File: src/rtl/discriminator_seq.sv
// discriminator_seq: 9-3-1 GAN discriminator on one shared Q(WIDTH-FRAC).FRAC MAC, valid/ready on x_pix in and score/is_real out, busy when not idle; define DISC_SAT_EN for saturating arithmetic
module discriminator_seq #(
  parameter int WIDTH = 32,
  parameter int FRAC = 16,
  parameter int N_PIX = 9,
  parameter int N_HID = 3
) (
  input  logic                            clk,
  input  logic                            rst,
  input  logic                            in_valid,
  output logic                            in_ready,
  input  logic [N_PIX*WIDTH-1:0]          x_pix,
  input  logic [N_PIX*N_HID*WIDTH-1:0]    w_D1,
  input  logic [N_HID*WIDTH-1:0]          b_D1,
  input  logic [N_HID*WIDTH-1:0]          w_D2,
  input  logic [WIDTH-1:0]                b_D2,
  output logic                            out_valid,
  input  logic                            out_ready,
  output logic signed [WIDTH-1:0]         score,
  output logic                            is_real,
  output logic                            busy
);
  localparam int KW = $clog2(N_PIX);
  localparam int HW = $clog2(N_HID);
`ifdef DISC_SAT_EN
  localparam logic signed [2*WIDTH-1:0] PMAX = {{(WIDTH+1){1'b0}}, {(WIDTH-1){1'b1}}};
  localparam logic signed [2*WIDTH-1:0] PMIN = ~PMAX;
`endif
  typedef enum logic [2:0] {IDLE, L1_MAC, L1_ACT, L2_MAC, L2_ACT, DONE} state_t;
  state_t st, nxt;
  logic [N_PIX*WIDTH-1:0] x_r;
  logic signed [WIDTH-1:0] acc, ma, mb, prod, bias, sum;
  logic signed [WIDTH-1:0] hid [N_HID];
  logic [KW-1:0] k;
  logic [HW-1:0] h;
  logic k_last, h_last, mac;

  function automatic logic signed [WIDTH-1:0] mulq(input logic signed [WIDTH-1:0] a, input logic signed [WIDTH-1:0] b);
`ifdef DISC_SAT_EN
    logic signed [2*WIDTH-1:0] p;
    p = ((2*WIDTH)'(a) * (2*WIDTH)'(b)) >>> FRAC;
    return p > PMAX ? PMAX[WIDTH-1:0] : p < PMIN ? PMIN[WIDTH-1:0] : p[WIDTH-1:0];
`else
    return WIDTH'(((2*WIDTH)'(a) * (2*WIDTH)'(b)) >>> FRAC);
`endif
  endfunction

  function automatic logic signed [WIDTH-1:0] addw(input logic signed [WIDTH-1:0] a, input logic signed [WIDTH-1:0] b);
`ifdef DISC_SAT_EN
    logic signed [WIDTH:0] s;
    s = {a[WIDTH-1], a} + {b[WIDTH-1], b};
    return s[WIDTH] != s[WIDTH-1] ? {s[WIDTH], {(WIDTH-1){!s[WIDTH]}}} : s[WIDTH-1:0];
`else
    return a + b;
`endif
  endfunction

  assign k_last = k == KW'(N_PIX-1);
  assign h_last = h == HW'(N_HID-1);
  assign mac = st == L1_MAC || st == L2_MAC;
  assign in_ready = st == IDLE;
  assign busy = st != IDLE;
  assign out_valid = st == DONE;

  always_comb begin
    ma = st == L2_MAC ? hid[h] : x_r[int'(k)*WIDTH +: WIDTH];
    mb = st == L2_MAC ? w_D2[int'(h)*WIDTH +: WIDTH] : w_D1[(N_PIX*int'(h)+int'(k))*WIDTH +: WIDTH];
    bias = st == L2_ACT ? b_D2 : b_D1[int'(h)*WIDTH +: WIDTH];
    prod = mulq(ma, mb);
    sum = addw(acc, mac ? prod : bias);
  end

  always_comb begin
    nxt = st;
    case (st)
      IDLE:    nxt = in_valid ? L1_MAC : IDLE;
      L1_MAC:  nxt = k_last ? L1_ACT : L1_MAC;
      L1_ACT:  nxt = h_last ? L2_MAC : L1_MAC;
      L2_MAC:  nxt = h_last ? L2_ACT : L2_MAC;
      L2_ACT:  nxt = DONE;
      DONE:    nxt = out_ready ? IDLE : DONE;
      default: nxt = IDLE;
    endcase
  end

  always_ff @(posedge clk) st <= rst ? IDLE : nxt;

  always_ff @(posedge clk) begin
    if (rst) begin
      acc <= '0;
      k <= '0;
      h <= '0;
      x_r <= '0;
      score <= '0;
      is_real <= 1'b0;
      for (int i = 0; i < N_HID; i++) hid[i] <= '0;
    end else begin
      case (st)
        IDLE: if (in_valid) begin
          x_r <= x_pix;
          acc <= '0;
          k <= '0;
          h <= '0;
        end
        L1_MAC: begin
          acc <= sum;
          k <= k_last ? '0 : k + KW'(1);
        end
        L1_ACT: begin
          hid[h] <= sum[WIDTH-1] ? '0 : sum;
          acc <= '0;
          h <= h_last ? '0 : h + HW'(1);
        end
        L2_MAC: begin
          acc <= sum;
          h <= h_last ? '0 : h + HW'(1);
        end
        L2_ACT: begin
          score <= sum;
          is_real <= !sum[WIDTH-1] && sum != '0;
        end
        default: ;
      endcase
    end
  end
endmodule

File: config.mk
export PLATFORM = ihp-sg13g2
export DESIGN_NAME = discriminator_seq
export DESIGN_NICKNAME = d
export VERILOG_FILES = /design/src/rtl/discriminator_seq.sv
export SDC_FILE = /design/constraint.sdc
export NUM_CORES = 2
export LEC_CHECK = 0
export ABC_AREA = 0
export BUFFER_PORTS_ARGS = -buffer_cell sg13g2_buf_2
export CELL_PAD_IN_SITES_DETAIL_PLACEMENT = 0
export CELL_PAD_IN_SITES_GLOBAL_PLACEMENT = 1
export CORE_MARGIN = 30
export CORE_UTILIZATION = 45
export CTS_BUF_LIST = sg13g2_buf_16
export DETAILED_ROUTE_END_ITERATION = 8
export GPL_TIMING_DRIVEN = 0
export PLACE_DENSITY_LB_ADDON = 0.1
export SYNTH_ARGS = -nofsm -noshare
export SYNTH_HDL_FRONTEND = slang
export SYNTH_SLANG_ARGS = --single-unit
File: constraint.sdc
create_clock -name clk -period 11.8 [get_ports clk]
set_input_delay 1.18 -clock clk [delete_from_list [all_inputs] [get_ports clk]]
set_output_delay 1.18 -clock clk [all_outputs]
set_load 0.05 [all_outputs]
==> After elaboration in Yosys (flattened, before gate mapping) <==
Memories as Yosys holds them, arrays and structs flattened. A register that Yosys moved wholly into a read port is not among the register bits.
Index checks and enable logic that the tools add are counted.
{ "totals": {"mem_bits_rw": 93, "reg_bits": 362, "n_memories": 1, "wordCells": 71} }
{ "classes": {"add_sub_neg": 4, "mul": 2, "n_eq_ne": 8, "n_mux": 29, "reduce_logical": 16, "shift": 4} }
{ "memory_table": {"columns": ["name", "words", "width", "read_ports", "rd_clocked_by_memory_dff", "write_ports", "line_no", "source"], "rows": [
  ["hid", 3, 31, 1, 1, 3, "33", "logic signed [WIDTH-1:0] hid [N_HID];"]
]} }
{ "ops": {"columns": ["operator", "n"], "rows": [
  ["864-bit by 13-bit indexed part select with 32-bit output", 1],
  ["288-bit by 10-bit indexed part select with 32-bit output", 1],
  ["96-bit by 8-bit indexed part select with 32-bit output", 2],
  ["32-bit 2-to-1 mux", 5],
  ["32-bit one-hot mux with 3 select lines", 1],
  ["31-bit 2-to-1 mux", 2],
  ["32-bit by 32-bit multiplier with 48-bit output", 1],
  ["32-bit adder", 1],
  ["32-bit nonzero test", 1],
  ["31-bit OR reduction", 1],
  ["3-bit one-hot mux with 6 select lines", 1],
  ["2-bit 2-to-1 mux", 7],
  ["4-bit 2-to-1 mux", 2],
  ["4-bit one-hot mux with 2 select lines", 1],
  ["2-bit AND reduction", 4],
  ["6-bit by 4-bit adder with 7-bit output", 1],
  ["1-bit 2-to-1 mux", 7],
  ["3-bit by 2-bit == test with 1-bit output, second input constant", 2],
  ["3-bit == test, second input constant", 2],
  ["4-bit by 2-bit multiplier with 6-bit output, first input constant", 1],
  ["3-bit 2-to-1 mux", 2],
  ["3-bit nonzero test", 2],
  ["4-bit by 1-bit adder with 4-bit output, second input constant", 1],
  ["4-bit == test, second input constant", 1],
  ["11 further kinds", 13]
]} }

==> Logic depth before layout (Yosys ltp) <==
{ "depth": {"depth_word": 9, "mapped_depth": 88, "ltp_nobuf": 54} }

==> Worst setup path after synthesis <==
No wires, ideal clock.
{ "synth_timing": {"path_kind": "input port to flip-flop", "from": "in w_D1[74]", "to": "mem hid[0][24] (netlist bit)", "t_arrival_ns": 8.891, "stages": 73, "path_slack_ns": 2.781, "t_required_ns": 11.673, "cell_sequence": "nor2b_1 -> mux4_1 -> a21o_1 -> mux2_1 -> a22oi_1 -> nor3_1 -> buf_4 -> buf_8 -> o21ai_1 -> buf_2 -> xor2_1 -> xor2_1 -> xnor2_1 -> xor2_1 -> xnor2_1 -> xor2_1 -> xnor2_1 -> buf_4 -> (+37 left out) -> o21ai_1 -> nand2b_2 -> a21oi_2 -> nand2b_2 -> nand2_2 -> a22oi_1 -> buf_4 -> nand2_1 -> a22oi_1 -> or3_2 -> buf_8 -> nand2_2 -> buf_8 -> or2_1 -> buf_4 -> buf_16 -> buf_16 -> o21ai_1"} }
{ "synth_lines": {"columns": ["item", "line_no", "source"], "rows": [
  ["from (decl)", "13", "input logic [N_PIX*N_HID*WIDTH-1:0] w_D1,"],
  ["to (decl)", "33", null]
]} }

==> flow_summary_export.csv <==
group,metric,value,unit
synthesis,synth_cells,12200,
routing,first_pass_iters,7,
cts,clockRootBuffer,"buf_16",
synthesis,synth.distinct_cells,45,
synthesis,ys_ff_latch,488,
die,rows,149,
pwr,finalPower,0.0150,W
sta,hold_violations,0,
cts,clock_latency,330,ps
sta,fin_crit,11520,ps
sta,fin_worst_skew,13.6,ps
synthesis,yosys.area_share.simple,26.5,%
finish,final_common_cell,"nand2_1",
synthesis,synthXorXnorAreaFrac,17.3,%
sta,fmax,0.0868,GHz
placed_design,placed_cells,14700,
setup_path,max_stage_delay,450,ps
synthesis,synth_comb_area_leader,"simple AND/OR/NAND/NOR gates",
finish,syn2layout_area_growth,20.7,%
synthesis,synth_mux_area_share,7.19,%
routing,num_vias,104000,
cts,cts_buffers,78,
cts,htree_levels,4,
setup_path,critPathLaunchType,"flop",
pwr,power_density,85.9,nW/µm²
cts,clkTransAtPathRegs,20,ps
finish,layout_common_cells,"nand2_1 (1947), buf_2 (1841), buf_1 (1545)",
setup_path,arrival,11710,ps
synthesis,synth_area,145000,µm²
placed_design,dpl.hpwl,590,mm
placed_design,io_buffers,1413,
run_status,status,"finished, violations left",
die,die_h,627,µm
routing,wl_per_cell,43.9,µm
setup_path,cp.required,11990,ps
synthesis,yosysTopAreaCell,"dfrbpq_1",
cts,clock-sinks,488,
finish,drive_gt1_share,16.8,%
setup_path,cp_slowest_cell,"a22oi_1",
routing,routed_wl,666,mm
global_routing,grt_max_degree,17,
routing,drt-vias-per-instance,6.82,
die,core,319000,µm²
finish,post-route-util,54.8,%
global_routing,grt_pass1_wl,874,mm
worst_hold_path,hold_class,"reg2reg",
finish,final_cells,15200,
die,boundaryPins,1416,
global_routing,grt_overflow,0,
setup_path,crit_fanout,8,
pwr,vdd_ir_drop_max,0.00856,V
pwr,power.static_leakage,9860,nW
sta,max_slew_margin,67.3,%
synthesis,ys_seq_area_share,16.5,%
global_routing,antenna_found_initial,38,
synthesis,ys_top_cells_by_area,"dfrbpq_1 (17%), xnor2_1 (13%), nand2_1 (9.8%)",
sta,fanout_violations,2,
synthesis,synth_warnings,1,
die,die_x,627,µm
global_routing,grt_usage,20.6,%
finish,final_nets,16500,
job,drv_cap,0,
synthesis,synthFlopType,"dfrbpq_1",
setup_path,end_kind,"flop",
placed_design,gp_congestion,0.704,
sta,setup_violations,0,
setup_path,crit_top_cell,"buf_4",
global_routing,grt_pass1_vias,93700,
finish,fill_cells,19400,
synthesis,avgSynthCellArea,11.9,µm²
die,start_util,45.4,%
cts,cts_tree,"done",
routing,drc_errors,0,
run_status,violations,"fanout limit",
setup_path,worstSetupPathType,"reg2reg",
sta,tightest_slew,820,ps
sta,min_period_over_period,97.6,%
routing,ant_nets,0,
synthesis,synth_top_area_share,16.5,%
cts,clock_path_buffers,3,
sta,maxSlewViolCount,0,
synthesis,synth_compound_area_share,20.8,%
routing,dr.first_iter.drc_count,10700,
die,nWellTaps,0,
die,die-area,393000,µm²
repair_timing:
action | 4_1_cts | 5_1_grt
gates resized for setup | 244 | 328
endpoints found under the setup margin | 165 | 133
pin swaps | 89 | 211
hold buffers | 0 | 0
setup buffers | 91 | 242
endpoints found under the hold margin | 0 | 0
cells in the mapped netlist (132+ instances only):
library cell and n:
nor3_1 192, nand2b_1 207, nor2b_1 149, buf_4 143
a22oi_1 376, a21oi_1 1017, buf_2 253, dfrbpq_1 488
a221oi_1 229, and2_1 178, buf_1 924, inv_1 330
xnor2_1 1344, o21ai_1 1049, or2_1 132, nand2_1 1957
mux2_1 309, xor2_1 384, nand3_1 266, a21o_1 290
nor2_1 1309
kinds of logic after synthesis:
group                  Yosys count
XOR/XNOR                      1728
AND/OR/NAND/NOR               4756
other                            1
AO/OA/AOI/OAI                 2981
flip-flops                     488
multiplexers                   435
buffers and inverters         1804
stage by stage:
step / setup WS, ps / cell area [µm²] / hold slack, ps / TNS (ps)
finish: 284 / 175000 / 283 / 0
global route: -156 / 175000 / 296 / -3340
CTS: 1.41 / 171000 / 282 / 0
detailed placement: -4700 / 166000 / 276 / -597960
global placement: 598 / 161000 / 271 / 0
floorplan: 2780 / 148000 / 262 / 0
layout make-up:
| type | count | area (µm²) | share of cell area (%) |
|---|---|---|---|
| tie cells | 488 | 3540 | 2.03 |
| flip-flops and latches | 488 | 23900 | 13.7 |
| diodes | 24 | 131 | 0.0748 |
| repair buffers | 2396 | 21900 | 12.6 |
| clock buffers | 81 | 3670 | 2.10 |
| plain buffers | 1462 | 15200 | 8.69 |
| multi-input cells | 9900 | 104000 | 59.8 |
| inverters | 335 | 1840 | 1.05 |
where the power goes:
| part | total, W | switching, W | internal, W |
|---|---|---|---|
| clock network | 0.00154 | 0.000533 | 0.000997 |
| registers | 0.00239 | 0.0000296 | 0.00236 |
| logic | 0.0111 | 0.00658 | 0.00448 |
| total | 0.0150 | 0.00715 | 0.00784 |
layer usage:
| layer | routed length (µm) | track usage [%] |
|---|---|---|
| Metal5 | 21200 | 2.04 |
| Metal2 | 286000 | 45.6 |
| Metal4 | 80800 | 4.61 |
| Metal3 | 279000 | 31.7 |
worst max-delay path, delay by kind of cell (launching register included):
| family | cells | cell delay, ps |
|---|---|---|
| AND/OR/NAND/NOR | 23 | 2510 |
| AO/OA/AOI/OAI | 26 | 3560 |
| multiplexers | 1 | 260 |
| XOR/XNOR | 4 | 620 |
| flip-flops | 1 | 190 |
| buffers and inverters | 39 | 4230 |
registers in the layout, summed over array words and instances, names as in the netlist, named ones only:
register,flops
k,4
is_real,1
score,32
h,2
hid,124
acc,32
x_r,288
st,3
path summary, 6_finish.rpt:
| path | to | slack (ps) | cells after the start | start |
|---|---|---|---|---|
| worst max-delay path | hid[0][27] | 280 | 93 | k[3] |
| worst max register to register | hid[0][27] | 280 | 93 | k[3] |
| worst min-delay path | hid[0][7] | 280 | 2 | hid[0][7] |
| worst min register to register | hid[0][7] | 280 | 2 | hid[0][7] |
Note: power is estimated with default switching activity, not from simulation.
